## src/rtl/mips_pkg.sv

```systemverilog
// -----------------------------------------------------------------------------
// mips_pkg
// Shared definitions for the MIPS decode stage: datapath widths, opcode and
// funct encodings, ALU operation codes, the decoded bundle record and a
// sign-extension helper.
// No ports (package).
// -----------------------------------------------------------------------------
package mips_pkg;

   localparam int XLEN    = 32;
   localparam int NREGS   = 32;
   localparam int REG_W   = 5;
   localparam int ALUOP_W = 4;

   // Primary opcodes (inst[31:26])
   localparam logic [5:0] OP_RTYPE = 6'h00;
   localparam logic [5:0] OP_J     = 6'h02;
   localparam logic [5:0] OP_BEQ   = 6'h04;
   localparam logic [5:0] OP_ADDI  = 6'h08;
   localparam logic [5:0] OP_LW    = 6'h23;
   localparam logic [5:0] OP_SW    = 6'h2B;

   // R-type funct codes (inst[5:0])
   localparam logic [5:0] FN_ADD = 6'h20;
   localparam logic [5:0] FN_SUB = 6'h22;
   localparam logic [5:0] FN_AND = 6'h24;
   localparam logic [5:0] FN_OR  = 6'h25;
   localparam logic [5:0] FN_SLT = 6'h2A;

   typedef enum logic [ALUOP_W-1:0] {
      ALU_ADD = 4'd0,
      ALU_SUB = 4'd1,
      ALU_AND = 4'd2,
      ALU_OR  = 4'd3,
      ALU_SLT = 4'd4,
      ALU_NOP = 4'd15
   } alu_op_e;

   // Everything handed to the ALU stage in one registered word.
   typedef struct packed {
      logic [XLEN-1:0]  rs_val;
      logic [XLEN-1:0]  rt_val;
      logic [XLEN-1:0]  imm;
      logic [REG_W-1:0] dest;
      alu_op_e          alu_op;
      logic             alu_src;
      logic             reg_write;
      logic             mem_read;
      logic             mem_write;
      logic             branch;
      logic             jump;
      logic             illegal;
   } bundle_t;

   function automatic logic [XLEN-1:0] sign_ext16(input logic [15:0] v);
      return {{(XLEN-16){v[15]}}, v};
   endfunction

endpackage

```

## src/rtl/decode_stage_if.sv

```systemverilog
// -----------------------------------------------------------------------------
// decode_stage_if
// Handshake and bundle signals around the decode stage.
//   Fetch side : stage2 (valid), inst, stage2_rdy
//   ALU side   : stage3 (valid), stage3_rdy, rs_val, rt_val, imm, dest,
//                alu_op, alu_src, reg_write, mem_read, mem_write, branch,
//                jump, illegal
// Modports: slave = the decode stage, master = its environment
// (fetch driving instructions, ALU consuming bundles).
// -----------------------------------------------------------------------------
interface decode_stage_if;
   import mips_pkg::*;

   logic                stage2;
   logic [XLEN-1:0]     inst;
   logic                stage2_rdy;
   logic                stage3;
   logic                stage3_rdy;
   logic [XLEN-1:0]     rs_val;
   logic [XLEN-1:0]     rt_val;
   logic [XLEN-1:0]     imm;
   logic [REG_W-1:0]    dest;
   logic [ALUOP_W-1:0]  alu_op;
   logic                alu_src;
   logic                reg_write;
   logic                mem_read;
   logic                mem_write;
   logic                branch;
   logic                jump;
   logic                illegal;

   modport slave (
      input  stage2, inst, stage3_rdy,
      output stage2_rdy, stage3, rs_val, rt_val, imm, dest, alu_op,
             alu_src, reg_write, mem_read, mem_write, branch, jump, illegal
   );

   modport master (
      output stage2, inst, stage3_rdy,
      input  stage2_rdy, stage3, rs_val, rt_val, imm, dest, alu_op,
             alu_src, reg_write, mem_read, mem_write, branch, jump, illegal
   );

endinterface

```

## src/rtl/decode_regfile.sv

```systemverilog
// -----------------------------------------------------------------------------
// decode_regfile
// 32 x XLEN register file, two asynchronous read ports and one write port.
// Register 0 is hardwired to zero. A write presented in the same cycle as a
// read of the same (non-zero) register is forwarded to the read port.
// Ports:
//   clock_i, rst_i          clock, asynchronous active-high reset (zeroes all)
//   ra_a_i / rd_a_o         read port A address / data
//   ra_b_i / rd_b_o         read port B address / data
//   we_i, wa_i, wd_i        write strobe, address, data
// -----------------------------------------------------------------------------
module decode_regfile
   import mips_pkg::*;
(
   input  logic             clock_i,
   input  logic             rst_i,
   input  logic [REG_W-1:0] ra_a_i,
   output logic [XLEN-1:0]  rd_a_o,
   input  logic [REG_W-1:0] ra_b_i,
   output logic [XLEN-1:0]  rd_b_o,
   input  logic             we_i,
   input  logic [REG_W-1:0] wa_i,
   input  logic [XLEN-1:0]  wd_i
);

   logic [XLEN-1:0] rf_q [NREGS];

   always_ff @(posedge clock_i or posedge rst_i) begin
      if (rst_i) begin
         for (int i = 0; i < NREGS; i++) begin
            rf_q[i] <= '0;
         end
      end else if (we_i && (wa_i != '0)) begin
         rf_q[wa_i] <= wd_i;
      end
   end

   function automatic logic [XLEN-1:0] read_port(input logic [REG_W-1:0] ra,
                                                 input logic [XLEN-1:0]  stored);
      if (ra == '0)
         return '0;
      else if (we_i && (wa_i == ra))
         return wd_i;
      else
         return stored;
   endfunction

   assign rd_a_o = read_port(ra_a_i, rf_q[ra_a_i]);
   assign rd_b_o = read_port(ra_b_i, rf_q[ra_b_i]);

endmodule

```

## src/rtl/decode_stage.sv

```systemverilog
// -----------------------------------------------------------------------------
// decode_stage
// Stage 2 of the MIPS core. Decodes the instruction from fetch, reads the
// register file and registers an operand/control bundle for the ALU stage.
// A per-register busy scoreboard holds issue back while a source register is
// still waiting for its writeback.
// Ports:
//   clock                 clock, all state on posedge
//   start                 asynchronous active-high reset
//   bus (slave)           fetch handshake (stage2/inst/stage2_rdy) and ALU
//                         handshake plus bundle (stage3/stage3_rdy/...)
//   wb_en, wb_addr,       writeBack port into the register file; also
//   wb_data               clears the scoreboard bit of wb_addr
// -----------------------------------------------------------------------------
module decode_stage
   import mips_pkg::*;
(
   input  logic             clock,
   input  logic             start,
   decode_stage_if.slave    bus,
   input  logic             wb_en,
   input  logic [REG_W-1:0] wb_addr,
   input  logic [XLEN-1:0]  wb_data
);

   logic [5:0]       opcode;
   logic [5:0]       funct;
   logic [REG_W-1:0] rs;
   logic [REG_W-1:0] rt;
   logic [REG_W-1:0] rd;

   assign opcode = bus.inst[31:26];
   assign rs     = bus.inst[25:21];
   assign rt     = bus.inst[20:16];
   assign rd     = bus.inst[15:11];
   assign funct  = bus.inst[5:0];

   logic [XLEN-1:0] rd_a;
   logic [XLEN-1:0] rd_b;

   decode_regfile u_regfile (
      .clock_i (clock),
      .rst_i   (start),
      .ra_a_i  (rs),
      .rd_a_o  (rd_a),
      .ra_b_i  (rt),
      .rd_b_o  (rd_b),
      .we_i    (wb_en),
      .wa_i    (wb_addr),
      .wd_i    (wb_data)
   );

   // Decoder: unsupported encodings still flow as a bundle, but as a NOP
   // with every write/memory control forced low.
   bundle_t bundle_d;
   logic    reads_rt;

   always_comb begin
      bundle_d        = '0;
      bundle_d.alu_op = ALU_NOP;
      bundle_d.imm    = sign_ext16(bus.inst[15:0]);
      bundle_d.rs_val = rd_a;
      bundle_d.rt_val = rd_b;
      reads_rt        = 1'b0;
      case (opcode)
         OP_RTYPE: begin
            reads_rt           = 1'b1;
            bundle_d.reg_write = 1'b1;
            bundle_d.dest      = rd;
            case (funct)
               FN_ADD:  bundle_d.alu_op = ALU_ADD;
               FN_SUB:  bundle_d.alu_op = ALU_SUB;
               FN_AND:  bundle_d.alu_op = ALU_AND;
               FN_OR:   bundle_d.alu_op = ALU_OR;
               FN_SLT:  bundle_d.alu_op = ALU_SLT;
               default: begin
                  bundle_d.illegal   = 1'b1;
                  bundle_d.reg_write = 1'b0;
                  bundle_d.dest      = '0;
               end
            endcase
         end
         OP_ADDI: begin
            bundle_d.alu_op    = ALU_ADD;
            bundle_d.alu_src   = 1'b1;
            bundle_d.reg_write = 1'b1;
            bundle_d.dest      = rt;
         end
         OP_LW: begin
            bundle_d.alu_op    = ALU_ADD;
            bundle_d.alu_src   = 1'b1;
            bundle_d.mem_read  = 1'b1;
            bundle_d.reg_write = 1'b1;
            bundle_d.dest      = rt;
         end
         OP_SW: begin
            reads_rt           = 1'b1;
            bundle_d.alu_op    = ALU_ADD;
            bundle_d.alu_src   = 1'b1;
            bundle_d.mem_write = 1'b1;
         end
         OP_BEQ: begin
            reads_rt         = 1'b1;
            bundle_d.alu_op  = ALU_SUB;
            bundle_d.branch  = 1'b1;
         end
         OP_J: begin
            bundle_d.jump    = 1'b1;
         end
         default: begin
            bundle_d.illegal = 1'b1;
         end
      endcase
   end

   // Scoreboard. A writeback landing this cycle already reaches the operand
   // through the regfile bypass, so its busy bit is masked before the stall
   // decision.
   logic [NREGS-1:0] busy_q;
   logic [NREGS-1:0] busy_d;
   logic [NREGS-1:0] wb_clr;
   logic [NREGS-1:0] busy_eff;
   logic             stall;
   logic             stage3_q;
   logic             accept;
   bundle_t          bundle_q;

   always_comb begin
      wb_clr = '0;
      if (wb_en)
         wb_clr[wb_addr] = 1'b1;
   end

   assign busy_eff = busy_q & ~wb_clr;
   assign stall    = bus.stage2 && (busy_eff[rs] || (reads_rt && busy_eff[rt]));
   assign bus.stage2_rdy = !stall && (!stage3_q || bus.stage3_rdy);
   assign accept   = bus.stage2 && bus.stage2_rdy;

   // Set is applied after clear so a same-cycle set/clear of one register
   // leaves it busy.
   always_comb begin
      busy_d = busy_eff;
      if (accept && bundle_d.reg_write && (bundle_d.dest != '0))
         busy_d[bundle_d.dest] = 1'b1;
      busy_d[0] = 1'b0;
   end

   always_ff @(posedge clock or posedge start) begin
      if (start) begin
         stage3_q        <= 1'b0;
         busy_q          <= '0;
         bundle_q        <= '0;
         bundle_q.alu_op <= ALU_NOP;
      end else begin
         busy_q <= busy_d;
         if (accept) begin
            stage3_q <= 1'b1;
            bundle_q <= bundle_d;
         end else if (bus.stage3_rdy) begin
            stage3_q <= 1'b0;
         end
      end
   end

   assign bus.stage3    = stage3_q;
   assign bus.rs_val    = bundle_q.rs_val;
   assign bus.rt_val    = bundle_q.rt_val;
   assign bus.imm       = bundle_q.imm;
   assign bus.dest      = bundle_q.dest;
   assign bus.alu_op    = bundle_q.alu_op;
   assign bus.alu_src   = bundle_q.alu_src;
   assign bus.reg_write = bundle_q.reg_write;
   assign bus.mem_read  = bundle_q.mem_read;
   assign bus.mem_write = bundle_q.mem_write;
   assign bus.branch    = bundle_q.branch;
   assign bus.jump      = bundle_q.jump;
   assign bus.illegal   = bundle_q.illegal;

endmodule

```

## src/flat_wrapper.sv

```systemverilog
// flat-port wrapper written by rule: the top's interface ports become plain ports
module decode_stage_flat import mips_pkg::*;
  (clock, start, wb_en, wb_addr, wb_data, bus_stage2, bus_inst, bus_stage3_rdy, bus_stage2_rdy, bus_stage3, bus_rs_val, bus_rt_val, bus_imm, bus_dest, bus_alu_op, bus_alu_src, bus_reg_write, bus_mem_read, bus_mem_write, bus_branch, bus_jump, bus_illegal);
  decode_stage_if bus_i ();
  input  logic clock;
  input  logic start;
  input  logic wb_en;
  input  logic [REG_W-1:0] wb_addr;
  input  logic [XLEN-1:0] wb_data;
  input wire logic [$bits(bus_i.stage2)-1:0] bus_stage2;
  input wire logic [$bits(bus_i.inst)-1:0] bus_inst;
  input wire logic [$bits(bus_i.stage3_rdy)-1:0] bus_stage3_rdy;
  output wire logic [$bits(bus_i.stage2_rdy)-1:0] bus_stage2_rdy;
  output wire logic [$bits(bus_i.stage3)-1:0] bus_stage3;
  output wire logic [$bits(bus_i.rs_val)-1:0] bus_rs_val;
  output wire logic [$bits(bus_i.rt_val)-1:0] bus_rt_val;
  output wire logic [$bits(bus_i.imm)-1:0] bus_imm;
  output wire logic [$bits(bus_i.dest)-1:0] bus_dest;
  output wire logic [$bits(bus_i.alu_op)-1:0] bus_alu_op;
  output wire logic [$bits(bus_i.alu_src)-1:0] bus_alu_src;
  output wire logic [$bits(bus_i.reg_write)-1:0] bus_reg_write;
  output wire logic [$bits(bus_i.mem_read)-1:0] bus_mem_read;
  output wire logic [$bits(bus_i.mem_write)-1:0] bus_mem_write;
  output wire logic [$bits(bus_i.branch)-1:0] bus_branch;
  output wire logic [$bits(bus_i.jump)-1:0] bus_jump;
  output wire logic [$bits(bus_i.illegal)-1:0] bus_illegal;
  assign bus_i.stage2 = bus_stage2;
  assign bus_i.inst = bus_inst;
  assign bus_i.stage3_rdy = bus_stage3_rdy;
  assign bus_stage2_rdy = bus_i.stage2_rdy;
  assign bus_stage3 = bus_i.stage3;
  assign bus_rs_val = bus_i.rs_val;
  assign bus_rt_val = bus_i.rt_val;
  assign bus_imm = bus_i.imm;
  assign bus_dest = bus_i.dest;
  assign bus_alu_op = bus_i.alu_op;
  assign bus_alu_src = bus_i.alu_src;
  assign bus_reg_write = bus_i.reg_write;
  assign bus_mem_read = bus_i.mem_read;
  assign bus_mem_write = bus_i.mem_write;
  assign bus_branch = bus_i.branch;
  assign bus_jump = bus_i.jump;
  assign bus_illegal = bus_i.illegal;
  decode_stage u_core (.clock(clock), .start(start), .bus(bus_i), .wb_en(wb_en), .wb_addr(wb_addr), .wb_data(wb_data));
endmodule
```

## config.mk

```make
export PLATFORM = asap7
export DESIGN_NAME = decode_stage_flat
export DESIGN_NICKNAME = d
export VERILOG_FILES = /design/src/rtl/mips_pkg.sv /design/src/rtl/decode_stage_if.sv /design/src/rtl/decode_regfile.sv /design/src/rtl/decode_stage.sv /design/src/flat_wrapper.sv
export SDC_FILE = /design/constraint.sdc
export NUM_CORES = 2
export LEC_CHECK = 0
export ABC_CLOCK_PERIOD_IN_PS = 6220
export CAP_MARGIN = 20
export CORE_MARGIN = 1
export CORE_UTILIZATION = 60
export CORNER = TC
export DETAILED_ROUTE_END_ITERATION = 8
export DONT_BUFFER_PORTS = 1
export GPL_TIMING_DRIVEN = 1
export PLACE_DENSITY = 0.74
export SYNTH_ARGS = -nofsm -noshare
export SYNTH_HDL_FRONTEND = slang
export SYNTH_SLANG_ARGS = --single-unit
```

## constraint.sdc

```tcl
# times in ps, capacitances in fF
create_clock -name clock -period 6220 [get_ports clock]
set_clock_uncertainty 5 [all_clocks]
set_input_delay 1244 -clock clock [delete_from_list [all_inputs] [get_ports clock]]
set_output_delay 1244 -clock clock [all_outputs]
set_load 2 [all_outputs]
```

==> flow_summary.ini <==
[timing]
hold_ws_ps = 51.8
period_share_pct = 56.4
layout_setup_ws_ps = 2709
hold_viol = 0
maxSlewHeadroom_pct = -57.8
setup_tns_ps = 0
worst_pin_slew_ps = 505
fin_crit_ps = 3511
finalMaxSlewViolations = 449
finalSetupViolations = 0
rsz0062_at_grt = false
fmax_mhz = 285

[final_layout]
area_growth_syn_to_layout_pct = 4.40
drive_above_1_share_pct = 29.4
diodes = 0
utilization_pct = 62.9
fin_cells = 8958
nNetsFinal = 8597
postLayoutCellArea_um2 = 1090

[placed_design]
port_buffers = 0
dp_cells = 8832
hpwl_mm = 17.1
preCtsSetupSlack_ps = 3034
gp_congestion = 0.615
placed_area_um2 = 1060

[yosys]
yosysTopAreaCellShare_pct = 40.7
post-synth-top-count-cell = NAND2x1
netlist_area_um2 = 1040
yosysWarnings = 1
synth_top_flop_cell = DFFASRHQNx1
async_reset_ff_share_pct = 100
ys_types = 42
yosys_register_bits = 1120
synth-seq-area-share_pct = 40.7
avgSynthCellArea_um2 = 0.129
synth_top_area_cell = DFFASRHQNx1
synthesis.instances = 8063
synth_area_leaders = DFFASRHQNx1, NAND2x1, OA21x2, OA211x2, BUFx2
synth_common_cells = NAND2x1, OA21x2, DFFASRHQNx1

[routing]
route.detailed.drc = 0
wl_per_cell_um = 3.43
via_per_inst = 9.23
first_pass_iters = 5
vias = 82700
routed_wl_mm = 30.7
drtAntennaViolNets = 0
drtIter0Drc = 2633

[hold_path]
hold_class = reg2reg

[power]
power.density_nw_per_um2 = 607
peakVddDrop_v = 0.000272
p_total_mw = 0.661
leakage_nw = 755

[floorplan]
start_util_pct = 60.3
chipHeight_um = 43.7
die_area_um2 = 1910
fp.coreArea_um2 = 1730
die_w_um = 43.7
rows = 154
ios = 188

[critical_path]
crit_arrival_ps = 2262
cp-start-kind = input port
crit_fanout = 117
end_kind = output pin
worstSetupPathType = in2out
required_ps = 4971

[grt]
track_usage_pct = 18.6
grt_pass1_vias = 68100
grt_overflow = 0
grt_pass1_wl_mm = 43.5
grt_max_degree = 213

[clock_tree]
clk_pin_slew_worst_paths_ps = 16
ctsResizeCount = 0
htreeDepth = 3
clk_latency_ps = 111
clock_sinks = 1120
cts_tree = built
root_buffer = BUFx8
clock_path_buffers = 3
numCtsBuffers = 66
postCtsSetupRepairBufs = 0
cts_hold_buf = 0

[run_status]
failed_checks = max-slew violations
status = complete, but fails checks

[run]
drv_cap = 0
[critical path, cell delays in order]
cell and delay, ps:
BUFx24 25, BUFx24 69, BUFx24 91, BUFx24 35
BUFx24 59, INVx2 119, BUFx3 82, OR3x1 30
AO21x1 16, AND5x1 41, OA33x2 34, AOI22x1 14
BUFx6f 38, OR4x1 65, AOI22x1 25
[registers in the layout, summed over array words and instances, names as in the netlist, 4 cells and up]
name / cells
u_core.bus.dest: 5
u_core.bus.imm: 16
u_core.u_regfile.rf_q: 992
u_core.busy_q: 31
u_core.bus.rs_val: 32
u_core.bus.alu_op: 4
u_core.bus.rt_val: 32
[final cells by class]
| class | instances | area, um^2 |
|---|---|---|
| clock buffer | 108 | 27.0 |
| clock inverter | 9 | 0.831 |
| fill | 9237 | 642 |
| inverter | 729 | 32.2 |
| multi-input combinational | 5377 | 525 |
| sequential | 1120 | 425 |
| tap | 386 | 11.3 |
| tie | 1120 | 49.0 |
| timing repair buffer | 109 | 19.0 |
[cells by family (layout without fill, tap and decap cells)]
family,count (synthesis),in the layout,synth area share [%]
xor gates and xnor gates,5,5,0.0769
DFF,1120,1120,40.7
other,1,1120,0.00419
buffers and inverters,1565,955,8.94
and+or+nand+nor,2658,2658,22.5
AOI/OAI and AO/OA,2714,2714,27.8
[cell usage in the layout, fill, tap and decap left out, types with 18 or more instances in the layout]
master	n
INVx1	719
AND4x1	28
OA211x2	980
BUFx10	18
AO21x1	389
BUFx3	57
BUFx6f	25
NAND2x1	1757
DFFASRHQNx1	1120
OR3x1	514
BUFx24	21
AO32x1	90
BUFx16f	62
AND2x2	64
AO221x1	25
NOR2x1	47
OR2x2	42
OR4x1	33
TIEHIx1	1120
AND3x1	149
BUFx8	21
OA21x2	1177
[metal layers]
layer  part of all wire [%]  routed length (um)  track usage [%]  vias to the layer above
M5                      2.7                 822             3.31                       75
M6                     0.47                 143            0.557                        6
M3                       48               14600             37.2                     8754
M2                       29                8980             43.7                    45800
M1                        -                   -                -                    27300
M7                    0.029                   9           0.0231                        -
M4                       20                6130             7.33                      711
[power breakdown]
group / internal (mW) / leakage (nW) / switching, mW / total [mW]
Clock: 0.0904 / 42.3 / 0.0781 / 0.168
Sequential: 0.251 / 213 / 0.0372 / 0.288
Combinational: 0.113 / 499 / 0.0907 / 0.204
Total: 0.454 / 755 / 0.206 / 0.661
[worst paths after layout]
check	startpoint	endpoint	slack (ps)	cells past startpoint
worst max-delay path	bus_inst[16]	bus_stage2_rdy	2709	15
worst min-delay path	u_core.bus.branch	u_core.bus.branch	52	1
worst max register to register	u_core.busy_q[19]	u_core.bus.imm[0]	5618	10
worst min register to register	u_core.bus.branch	u_core.bus.branch	52	1
max in group asynchronous	start	u_core.u_regfile.rf_q[268]	4562	4
min in group asynchronous	start	u_core.u_regfile.rf_q[31]	1132	1
(Power assumes the default switching activity.)
